<file path="src/rtl/i2s_pkg.sv">
// rtl/i2s_pkg.sv - shared types and helpers for the I2S/TDM transmitter
package i2s_pkg;

    typedef enum logic {
        I2S_PHILIPS   = 1'b0,
        I2S_LEFT_JUST = 1'b1
    } i2s_mode_e;

    typedef enum logic [1:0] {
        IDLE = 2'd0,
        RUN  = 2'd1,
        STOP = 2'd2
    } tx_state_e;

    // Total serial bits in one frame.
    function automatic int frame_bits(input int channels, input int slot_w);
        return channels * slot_w;
    endfunction

endpackage

</file>
<file path="src/rtl/i2s_frame_timer.sv">
// rtl/i2s_frame_timer.sv - frame position counter, word select and run/stop sequencing
module i2s_frame_timer
    import i2s_pkg::*;
#(
    parameter int F    = 32,
    parameter int MODE = 0
) (
    input  logic sclk_i,
    input  logic rst_i,
    input  logic enable_i,
    output logic load_o,
    output logic ws_o,
    output logic busy_o
);

    localparam i2s_mode_e MODE_E = (MODE == 0) ? I2S_PHILIPS : I2S_LEFT_JUST;
    localparam int PW = (F > 1) ? $clog2(F) : 1;
    localparam logic [PW-1:0] P_LAST = PW'(F - 1);
    localparam logic [PW-1:0] P_HALF = PW'(F / 2);
    // Philips framing delays the MSB by one bit after the ws edge.
    localparam logic [PW-1:0] P_LOAD = (MODE_E == I2S_PHILIPS) ? PW'(1) : PW'(0);

    tx_state_e       state;
    logic [PW-1:0]   p;

    // Stream bit 0 of a frame goes out on this edge.
    assign load_o = (state == RUN) && (p == P_LOAD);
    assign busy_o = (state != IDLE);

    // Run/stop sequencing; a frame always runs to its last position before stopping.
    always_ff @(negedge sclk_i or negedge rst_i) begin
        if (!rst_i) begin
            state <= IDLE;
            p     <= '0;
            ws_o  <= 1'b0;
        end else begin
            case (state)
                IDLE: begin
                    ws_o <= 1'b0;
                    p    <= '0;
                    if (enable_i) begin
                        state <= RUN;
                    end
                end
                RUN: begin
                    ws_o <= (p >= P_HALF);
                    if (p == P_LAST) begin
                        p <= '0;
                        if (!enable_i) begin
                            state <= (MODE_E == I2S_PHILIPS) ? STOP : IDLE;
                        end
                    end else begin
                        p <= p + PW'(1);
                    end
                end
                STOP: begin
                    ws_o  <= 1'b0;
                    state <= IDLE;
                end
                default: begin
                    state <= IDLE;
                end
            endcase
        end
    end

endmodule

</file>
<file path="src/rtl/i2s_tdm_tx.sv">
// rtl/i2s_tdm_tx.sv - I2S/TDM serializer with one-frame holding buffer
module i2s_tdm_tx
    import i2s_pkg::*;
#(
    parameter int DATA_W   = 16,
    parameter int SLOT_W   = 16,
    parameter int CHANNELS = 2,
    parameter int MODE     = 0
) (
    input  logic                         sclk_i,
    input  logic                         rst_i,
    input  logic                         enable_i,
    input  logic [CHANNELS*DATA_W-1:0]   frame_i,
    input  logic                         frame_valid_i,
    output logic                         frame_ready_o,
    output logic                         ws_o,
    output logic                         sdata_o,
    output logic                         underrun_o,
    output logic                         busy_o
);

    localparam int F = frame_bits(CHANNELS, SLOT_W);

    if (DATA_W < 1 || SLOT_W < DATA_W) begin : g_bad_width
        $error("i2s_tdm_tx: SLOT_W must be >= DATA_W >= 1");
    end
    if (CHANNELS < 2 || CHANNELS > 8 || (CHANNELS % 2) != 0) begin : g_bad_channels
        $error("i2s_tdm_tx: CHANNELS must be even and within 2..8");
    end
    if (MODE != 0 && MODE != 1) begin : g_bad_mode
        $error("i2s_tdm_tx: MODE must be 0 or 1");
    end

    logic                         hold_full;
    logic [CHANNELS*DATA_W-1:0]   hold_q;
    logic [F-1:0]                 padded;
    logic [F-1:0]                 shreg;
    logic                         load;
    logic                         capture;

    assign frame_ready_o = rst_i & ~hold_full;
    assign capture       = frame_valid_i & frame_ready_o;

    i2s_frame_timer #(
        .F    (F),
        .MODE (MODE)
    ) u_timer (
        .sclk_i   (sclk_i),
        .rst_i    (rst_i),
        .enable_i (enable_i),
        .load_o   (load),
        .ws_o     (ws_o),
        .busy_o   (busy_o)
    );

    // Lay the buffered channels into slots, channel 0 first, zero-padding after each LSB.
    always_comb begin
        padded = '0;
        for (int k = 0; k < CHANNELS; k++) begin
            padded[F-1-k*SLOT_W -: SLOT_W] = SLOT_W'(hold_q[k*DATA_W +: DATA_W]) << (SLOT_W - DATA_W);
        end
    end

    // Holding buffer: a load empties it unless a new frame is captured on the same edge.
    always_ff @(negedge sclk_i or negedge rst_i) begin
        if (!rst_i) begin
            hold_full <= 1'b0;
            hold_q    <= '0;
        end else if (capture) begin
            hold_q    <= frame_i;
            hold_full <= 1'b1;
        end else if (load) begin
            hold_full <= 1'b0;
        end
    end

    // Shift register and serial output; an empty buffer at the load point sends silence.
    always_ff @(negedge sclk_i or negedge rst_i) begin
        if (!rst_i) begin
            shreg      <= '0;
            sdata_o    <= 1'b0;
            underrun_o <= 1'b0;
        end else begin
            underrun_o <= load & ~hold_full;
            if (load) begin
                if (hold_full) begin
                    sdata_o <= padded[F-1];
                    shreg   <= {padded[F-2:0], 1'b0};
                end else begin
                    sdata_o <= 1'b0;
                    shreg   <= '0;
                end
            end else if (busy_o) begin
                sdata_o <= shreg[F-1];
                shreg   <= {shreg[F-2:0], 1'b0};
            end else begin
                sdata_o <= 1'b0;
            end
        end
    end

endmodule

</file>
<file path="config.mk">
export PLATFORM = asap7
export DESIGN_NAME = i2s_tdm_tx
export DESIGN_NICKNAME = d
export VERILOG_FILES = /design/src/rtl/i2s_pkg.sv /design/src/rtl/i2s_frame_timer.sv /design/src/rtl/i2s_tdm_tx.sv
export SDC_FILE = /design/constraint.sdc
export NUM_CORES = 1
export LEC_CHECK = 0
export ABC_AREA = 1
export BUFFER_PORTS_ARGS = -buffer_cell BUFx2_ASAP7_75t_R
export CAP_MARGIN = 20
export CORE_AREA = 2.5 2.5 12.6 14.8
export CORNER = TC
export DETAILED_ROUTE_END_ITERATION = 8
export DIE_AREA = 0 0 15.1 17.3
export PLACE_DENSITY = 0.7
export SYNTH_ARGS = -nofsm -noshare
export SYNTH_HDL_FRONTEND = slang
export SYNTH_SLANG_ARGS = --single-unit
</file>
<file path="constraint.sdc">
# times in ps, capacitances in fF
create_clock -name sclk_i -period 565 [get_ports sclk_i]
set_input_delay 113 -clock sclk_i [delete_from_list [all_inputs] [get_ports sclk_i]]
set_output_delay 113 -clock sclk_i [all_outputs]
set_load 2 [all_outputs]
</file>
<file path="asap7_excerpts/config.mk">
# Some lines of asap7/config.mk
# The design's config.mk overrides what is set with ?=.
export DONT_USE_CELLS          = *x1p*_ASAP7* *xp*_ASAP7*
export DONT_USE_CELLS          += SDF* ICG*
export IO_PLACER_H             ?= M4
export IO_PLACER_V             ?= M5
export MIN_ROUTING_LAYER       ?= M2
export MIN_CLK_ROUTING_LAYER   ?= M4
export MAX_ROUTING_LAYER       ?= M7
</file>
<file path="asap7_excerpts/tech.lef">
# Some lines of asap7/lef/asap7_tech_1x_201209.lef
LAYER M1
  TYPE ROUTING ;
  DIRECTION VERTICAL ;
  PITCH 0.036 ;
  WIDTH 0.018 ;
END M1
LAYER M2
  TYPE ROUTING ;
  DIRECTION HORIZONTAL ;
  WIDTH 0.018 ;
  PITCH 0.045 0.036 ;
END M2
LAYER M3
  TYPE ROUTING ;
  DIRECTION VERTICAL ;
  PITCH 0.036 ;
  WIDTH 0.018 ;
END M3
LAYER M4
  TYPE ROUTING ;
  DIRECTION HORIZONTAL ;
  PITCH 0.048 ;
  WIDTH 0.024 ;
END M4
LAYER M5
  TYPE ROUTING ;
  DIRECTION VERTICAL ;
  PITCH 0.048 ;
  WIDTH 0.024 ;
END M5
LAYER M6
  TYPE ROUTING ;
  DIRECTION HORIZONTAL ;
  PITCH 0.064 ;
  WIDTH 0.032 ;
END M6
LAYER M7
  TYPE ROUTING ;
  DIRECTION VERTICAL ;
  PITCH 0.064 ;
  WIDTH 0.032 ;
  TYPE ROUTING ;
  DIRECTION VERTICAL ;
END M7
# Some lines of asap7/lef/asap7sc7p5t_28_R_1x_220121a.lef
SITE asap7sc7p5t
  CLASS CORE ;
  SIZE 0.054 BY 0.270 ;
END asap7sc7p5t
</file>
<file path="asap7_excerpts/setRC.tcl">
# Some lines of asap7/setRC.tcl
# kohm/um and fF/um, for estimates until the routed wires are extracted.
set_layer_rc -layer M2 -resistance 4.62311E-02 -capacitance 1.84542E-01
set_layer_rc -layer M3 -resistance 3.63251E-02 -capacitance 1.53955E-01
set_layer_rc -layer M4 -resistance 2.03083E-02 -capacitance 1.89434E-01
set_layer_rc -layer M5 -resistance 1.93005E-02 -capacitance 1.71593E-01
set_layer_rc -layer M6 -resistance 1.18619E-02 -capacitance 1.76146E-01
set_layer_rc -layer M7 -resistance 1.25311E-02 -capacitance 1.47030E-01
set_wire_rc -signal -resistance 3.23151E-02 -capacitance 1.73323E-01
set_wire_rc -clock -resistance 5.13971E-02 -capacitance 1.44549E-01
</file>
<file path="asap7_excerpts/cells.lib">
/* Excerpt of the cell library that the flow read, with its values unchanged. Cells: for some kinds
   of gate, the type with the most total area after synthesis of run 1. Units and nominal
   conditions, the same in each file, are given once. Other cells, attributes and tables are
   omitted. */
/* asap7/lib/NLDM/asap7sc7p5t_AO_RVT_TT_nldm_211120.lib.gz */
library (asap7sc7p5t_AO_RVT_TT_nldm_211120) {
  delay_model : table_lookup;
  capacitive_load_unit (1,ff);
  leakage_power_unit : "1pW";
  time_unit : "1ps";
  voltage_unit : "1V";
  nom_temperature : 25;
  nom_voltage : 0.7;
  operating_conditions (PVT_0P7V_25C) {
    process : 1;
    temperature : 25;
    voltage : 0.7;
  }
  cell (AOI21x1_ASAP7_75t_R) {
    area : 0.11664;
    leakage_power () {
      value : 126.959;
    }
    pin (Y) {
      direction : output;
      function : "(!A1 * !B) + (!A2 * !B)";
    }
    pin (A1) {
      direction : input;
      capacitance : 1.11252;
    }
    pin (A2) {
      direction : input;
      capacitance : 0.963289;
    }
    pin (B) {
      direction : input;
      capacitance : 1.13437;
    }
  }
}
/* asap7/lib/NLDM/asap7sc7p5t_SEQ_RVT_TT_nldm_220123.lib */
library (asap7sc7p5t_SEQ_RVT_TT_nldm_220123) {
  cell (DFFASRHQNx1_ASAP7_75t_R) {
    area : 0.37908;
    leakage_power () {
      value : 288.555;
    }
    pin (QN) {
      direction : output;
      function : "IQN";
    }
    pin (CLK) {
      direction : input;
      capacitance : 0.462899;
    }
    pin (D) {
      direction : input;
      capacitance : 0.561679;
    }
    pin (RESETN) {
      direction : input;
      capacitance : 0.73979;
    }
    pin (SETN) {
      direction : input;
      capacitance : 1.07945;
    }
    ff (IQN,IQNN) {
      clear : "!SETN";
      clocked_on : "CLK";
      next_state : "!D";
      preset : "!RESETN";
    }
  }
}
/* asap7/lib/NLDM/asap7sc7p5t_SIMPLE_RVT_TT_nldm_211120.lib.gz */
library (asap7sc7p5t_SIMPLE_RVT_TT_nldm_211120) {
  cell (NOR2x1_ASAP7_75t_R) {
    area : 0.08748;
    leakage_power () {
      value : 82.0628;
    }
    pin (Y) {
      direction : output;
      function : "(!A * !B)";
    }
    pin (A) {
      direction : input;
      capacitance : 1.00136;
    }
    pin (B) {
      direction : input;
      capacitance : 1.01718;
    }
  }
}
</file>
Word level (Yosys, flattened, before mapping)
Index checks and enable logic that the tools add are counted.
{"block": "word_totals", "input_bits": 36, "register_bits": 75, "output_inout_bits": 5, "word_cells": 45}
{"block": "op_classes", "n_eq_ne": 7, "bitwise_logic": 4, "n_reduce_logical": 9, "order_cmp": 1, "add_sub_neg": 1, "muxes": 15}
{"operator": "$mux W32", "n": 3}
{"operator": "$pmux W5 S2", "n": 1}
{"operator": "$reduce_bool A2 Y1", "n": 5}
{"operator": "$mux W2", "n": 3}
{"operator": "$ne A2 B2 Y1 const B", "n": 3}
{"operator": "$add A5 B1 Y5 const B", "n": 1}
{"operator": "$eq A5 B1 Y1 const B", "n": 1}
{"operator": "$eq A5 B5 Y1 const B", "n": 1}
{"operator": "$ge A5 B5 Y1 const B", "n": 1}
{"operator": "$mux W1", "n": 5}
{"operator": "$mux W5", "n": 1}
{"operator": "$pmux W2 S2", "n": 1}
{"operator": "$and A1 B1 Y1", "n": 3}
{"operator": "$reduce_and A3 Y1", "n": 1}
{"operator": "$eq A2 B1 Y1 const B", "n": 1}
{"operator": "$eq A2 B2 Y1 const B", "n": 1}
{"operator": "$logic_not A2 Y1", "n": 1}
{"operator": "$pmux W1 S2", "n": 1}
{"operator": "$reduce_or A2 Y1", "n": 1}
{"operator": "$logic_and A1 B1 Y1", "n": 1}
{"operator": "$not A1 Y1", "n": 1}

Longest topological paths before layout
Gate-level depths: netlist of run 1.
{"block": "logic_depth", "ltp_word": 4, "depth_mapped": 8}

By module
Synthesis of run 1 repeated with hierarchy kept, for this count alone.
{"block": "unflattened", "cells_unflattened": 434, "area_unflattened_um2": 59.370}
{"mod": "i2s_tdm_tx", "cells_per_inst": 389, "n_inst": 1, "seq_area_each_um2": 25.019, "area_per_inst_um2": 52.838}
{"mod": "i2s_frame_timer", "cells_per_inst": 45, "n_inst": 1, "seq_area_each_um2": 3.033, "area_per_inst_um2": 6.532}

Cells and area after synthesis of run 1, for the excerpt's cell types
{"lib_cell": "DFFASRHQNx1", "n": 74, "total_area_um2": 28.052}
{"lib_cell": "AOI21x1", "n": 43, "total_area_um2": 5.016}
{"lib_cell": "NOR2x1", "n": 55, "total_area_um2": 4.811}
{"lib_cell": "other types (23)", "n": 224, "total_area_um2": 21.695}
{"lib_cell": "all cells", "n": 396, "total_area_um2": 59.574}

==> flow_summary.ini, run 1 <==
[worst_setup_path]
cp_max_fo = 2
end_kind = primary output
cp.required_ps = 452
arrival_ps = 481
path_class = register to primary output
crit_path_start_kind = register

[die]
io_pins = 41
row_count = 44
initial_core_util = 0.499
die_w_um = 15.1
die_y_um = 17.3
dieArea_um2 = 261
coreArea_um2 = 119

[power_and_ir_drop]
combPwrFrac = 0.395
powerDensity_nw_per_um2 = 11300
ir_drop_v = 0.00374
p_leak_nw = 49.2
clkPwrFrac = 0.237
switching_share = 0.415
internal-power_uw = 485
p_total_uw = 830
p_sw_uw = 345
power_frac_seq = 0.367

[placement]
port_buffers = 40
dp_slack_ps = 23.2
hpwl_um = 729
globalplace.congestion = 0.525

[route]
wl_per_cell_um = 1.59
num_vias = 3994
firstDrtPassIters = 2
viasPerCell = 5.89
drtAntennaViolNets = 0
dr.first_iter.drc_count = 73
post-route-drc-count = 0
wl_um = 1080

[synthesis]
async_flop_share = 1.00
synth-xor-area-share = 0.00269
ys_types = 26
synth.most_common_cell = DFFASRHQNx1
syn_inst = 396
syn_avg_cell_area_um2 = 0.150
synth_simple_gate_area_frac = 0.272
yosysTopAreaCell = DFFASRHQNx1
synthFlopType = DFFASRHQNx1
synth_top_cell_area_share = 0.471
syn-cell-area_um2 = 59.6
synth_compound_area_frac = 0.189
synth.yosys.seq_area_share = 0.471
synthAdderAreaFrac = 0
ys.warnings.count = 1
ys_ff_latch = 74
ys_top_cells_by_count = DFFASRHQNx1, NOR2x1, AOI21x1, AO21x1, INVx1
synth_top_cells_by_area = DFFASRHQNx1, AOI21x1, NOR2x1
synth_comb_area_leader = simple AND/OR/NAND/NOR gates

[clocking]
cts-root-buf = BUFx4
clk_pin_slew_worst_paths_ps = 13
cts_buffers = 9
htree_levels = 3
cts_tree = done
cts_max_path_buffers = 2
cts_hold_buffers = 0
clock_sinks = 74
clock_latency_ps = 81

[status]
status = finished, violations left
failed_checks = setup timing

[sta]
worst_pin_slew_ps = 258
max_slew_margin = 0.194
tns_ps = -48.1
setup_viol = 2
clock_skew_ps = 6.00
drv_slew = 0
hold_viol_final = 0
rsz0062_at_grt = yes
worst_slack_ps = -29.4
whs_ps = 58.4

[final_layout]
drive_gt1_frac = 0.197
final_core_util = 0.614
syn2layout_area_growth_pct = 23.1
fill_cells = 694
nets = 621
n_antenna_cell = 0

[global_route]
grt_usage = 0.0520
grt_pass1_vias = 3987
grt_pass1_wl_um = 1800
gr-total-overflow = 0
grt_max_degree = 76

[flow_run]
maxCapViolations = 0

[hold_path]
min-delay-path-class = register to register
-- cell families (layout without fill, tap and decap cells) --
family / Yosys count / after routing
XOR/XNOR: 1 / 1
AND/OR/NAND/NOR: 157 / 157
other: 1 / 74
AO/OA/AOI/OAI: 105 / 105
buffers and inverters: 58 / 179
flip-flops: 74 / 74
-- cell type report --
class | count | area (um^2) | area share
Timing Repair Buffer | 55 | 4.77 | 0.0650
Tie cell | 74 | 3.24 | 0.0441
Sequential cell | 74 | 28.1 | 0.383
Clock buffer | 12 | 2.00 | 0.0272
Inverter | 34 | 1.59 | 0.0217
Multi-Input combinational cell | 263 | 27.6 | 0.376
Clock inverter | 78 | 3.53 | 0.0481
Tap cell | 88 | 2.57 | 0.0350
-- cell usage in the layout, fill, tap and decap left out, drive strengths merged --
cell	Yosys	final
AND2	4	4
AND3	25	25
AND4	1	1
AO21	37	37
AO32	1	1
AOI21	43	43
BUF	23	67
DFFASRHQN	74	74
INV	35	112
NAND2	44	44
NAND3	10	10
NOR2	59	59
OA21	1	1
OAI21	20	20
OAI22	3	3
OR2	9	9
OR3	5	5
TIEHI	1	74
XOR2	1	1
-- worst paths after layout --
path / start / to / slack, ps / cells after the start
max: u_timer.state[0]$_DFFE_NN0P_ / busy_o / -29 / 3
min in group asynchronous: rst_i / shreg[19]$_DFFE_NN0P_ / 363 / 2
max in group asynchronous: rst_i / shreg[13]$_DFFE_NN0P_ / 124 / 2
max reg2reg: u_timer.state[1]$_DFFE_NN0P_ / shreg[23]$_DFFE_NN0P_ / 163 / 8
min: hold_q[15]$_DFFE_NN0P_ / sdata_o$_DFF_NN0_ / 58 / 1
min reg2reg: hold_q[15]$_DFFE_NN0P_ / sdata_o$_DFF_NN0_ / 58 / 1
-- per-stage QoR --
step           cells  cell area [um^2]
2_1_floorplan    469              62.8
3_3_place_gp     586              67.4
3_5_place_dp     586              67.4
4_1_cts          678              73.3
5_1_grt          678              73.3
6_report         678              73.3
-- worst max-delay path, cell delays in order, from the launching register on --
cell and delay [ps]:
DFFASRHQNx1 61, AND2x2 28, INVx2 11, BUFx6f 17
-- timing repair --
item	CTS	global route
setup buffers	3	0
pin swaps	1	0
gates resized for setup	6	1
setup endpoints to repair	4	5
gates cloned	0	0
-- sequential cells by signal (all words and copies together), names as in the netlist --
signal,flops
u_timer.state,2
sdata_o,1
shreg,31
u_timer.p,5
hold_full,1
underrun_o,1
u_timer.ws_o,1
hold_q,32
-- layer usage --
layer,up-vias,share of wire,track usage,wire (um)
M1,1587,-,-,-
M2,2118,0.37,0.107,402
M3,227,0.46,0.0901,495
M4,62,0.12,0.0344,134
M5,0,0.044,0.0270,47
M6,0,0,0,0
M7,-,0,0,0
-- power by group through the flow --
stage	logic [mW]	registers, mW	clock network [mW]
floorplan	0.293	0.301	0.0301
global placement	0.319	0.307	0.0301
detailed placement	0.325	0.307	0.0301
CTS	0.330	0.305	0.198
global route	0.346	0.309	0.212
finish	0.328	0.305	0.197
(Power assumes the default switching activity.)
==> run 2: changes to the inputs <==
Settings changed: TNS_END_PERCENT from default to 50.
==> run 2 against run 1 <==
Effect of this change: the flow still finishes with violations (setup timing); routed wire length hardly changed; first-iteration DRC count is 4.1% lower; clock power hardly changed; total power is 0.16% lower; final area is 0.12% lower; non-clock buffer count is 1 lower; global-route usage hardly changed; die area stayed put; via count is 0.58% lower; combinational power hardly changed; register-to-register slack hardly changed; clock-buffer cell count stayed put; critical path type unchanged; critical endpoint unchanged; highest routed layer unchanged.
==> flow_summary.ini, run 2 (synthesis results as in run 1) <==
[power_and_ir_drop]
p_total_uw = 828
ir_drop_v = 0.00374
powerDensity_nw_per_um2 = 11300
p_leak_nw = 49.1

[route]
dr.first_iter.drc_count = 70
wl_m2_um = 403
drtAntennaViolNets = 0
num_vias = 3971
firstDrtPassIters = 2
post-route-drc-count = 0
wl_um = 1080
viasPerCell = 5.87
highest_layer = M5
routed-wl-m3_um = 496
wl_per_cell_um = 1.60
m4_wirelength_um = 133

[worst_setup_path]
path_class = register to primary output
arrival_ps = 481
crit_path_start_kind = register
cp_slowest_cell = DFFASRHQNx1
cp_max_fo = 2
cp.required_ps = 452
cp_slowest_stage_delay_ps = 61
end_kind = primary output
crit_chain = AND2x2 -> INVx2 -> BUFx6f

[global_route]
grt_usage = 0.0520
grt_pass1_wl_um = 1800
grt_max_degree = 76
gr-total-overflow = 0
grt_pass1_vias = 3981

[final_layout]
nets = 620
final_cells = 677
drive_gt1_frac = 0.195
layout_commonest_cell = INVx1
final_core_util = 0.614
largest-register = hold_q
final_cell_mix = INVx1, DFFASRHQNx1, TIEHIx1, NOR2x1, AOI21x1
n_antenna_cell = 0
largest_register_ffs = 32
fin_area_um2 = 73.2
reg.largest.list = hold_q x32, shreg x31, u_timer.p x5
syn2layout_area_growth_pct = 22.9

[clocking]
htree_levels = 3
cts-root-buf = BUFx4
clk_pin_slew_worst_paths_ps = 13
cts_buffers = 9
cts_hold_buffers = 0
clock_latency_ps = 81
clock_sinks = 74
cts_max_path_buffers = 2
cts_tree = done

[sta]
worst_slack_ps = -29.4
tns_ps = -48.5
rsz0062_at_grt = yes
hold_viol_final = 0
setup_viol = 3
whs_ps = 58.4
clock_skew_ps = 6.10
max_slew_margin = 0.212
worst_pin_slew_ps = 252
drv_slew = 0

[placement]
dpl.cell_count = 586
place_area_um2 = 67.4
dp_slack_ps = 23.2
globalplace.congestion = 0.525
hpwl_um = 729
port_buffers = 40

[die]
io_pins = 41
initial_core_util = 0.499
coreArea_um2 = 119
die_w_um = 15.1
row_count = 44
die_y_um = 17.3
dieArea_um2 = 261

[status]
failed_checks = setup timing
status = finished, violations left

[hold_path]
min-delay-path-class = register to register

[flow_run]
maxCapViolations = 0
[run 2: changes by cell type in the layout (fill, tap and decap cells not counted)]
cell	delta
BUFx3	-1
[run 2: final timing paths]
check,slack [ps],depth (start not counted),startpoint,end
hold reg to reg,58,1,hold_q[15]$_DFFE_NN0P_,sdata_o$_DFF_NN0_
min in group asynchronous,366,2,rst_i,shreg[19]$_DFFE_NN0P_
hold / removal,58,1,hold_q[15]$_DFFE_NN0P_,sdata_o$_DFF_NN0_
setup reg to reg,163,8,u_timer.state[1]$_DFFE_NN0P_,shreg[23]$_DFFE_NN0P_
setup / recovery,-29,3,u_timer.state[0]$_DFFE_NN0P_,busy_o
max in group asynchronous,124,2,rst_i,shreg[13]$_DFFE_NN0P_
[run 2: what timing repair did]
action,in CTS,in global routing
endpoints found under the hold margin,0,0
gates resized for setup,6,1
pin swaps,1,0
setup buffers,2,0
setup endpoints to repair,4,5
[run 2: power by group]
part	internal, mW	total, mW	switching (mW)
clock	0.0960	0.197	0.101
combinational	0.140	0.327	0.187
sequential	0.248	0.305	0.0567
total	0.484	0.828	0.344
[run 2: area by class of cell]
| cell class | count | area (um^2) |
|---|---|---|
| timing repair buffer | 54 | 4.68 |
| clock buffer | 12 | 2.00 |
| sequential | 74 | 28.1 |
| clock inverter | 78 | 3.53 |
| multi-input combinational | 263 | 27.6 |
| tap | 88 | 2.57 |
| tie | 74 | 3.24 |
| inverter | 34 | 1.59 |
| fill | 692 | 46.1 |
[run 2: per-layer routing]
| metal | up-vias | GRT usage |
|---|---|---|
| M7 | - | 0 |
| M6 | 0 | 0 |
| M5 | 0 | 0.0270 |
| M4 | 64 | 0.0344 |
| M3 | 225 | 0.0900 |
| M2 | 2097 | 0.107 |
| M1 | 1585 | - |
[run 2: critical path, delay by kind of cell (launching register included)]
| family | cells | cell delay (ps) |
|---|---|---|
| flip-flops | 1 | 61 |
| AND/OR/NAND/NOR | 1 | 28 |
| buffers and inverters | 2 | 28 |
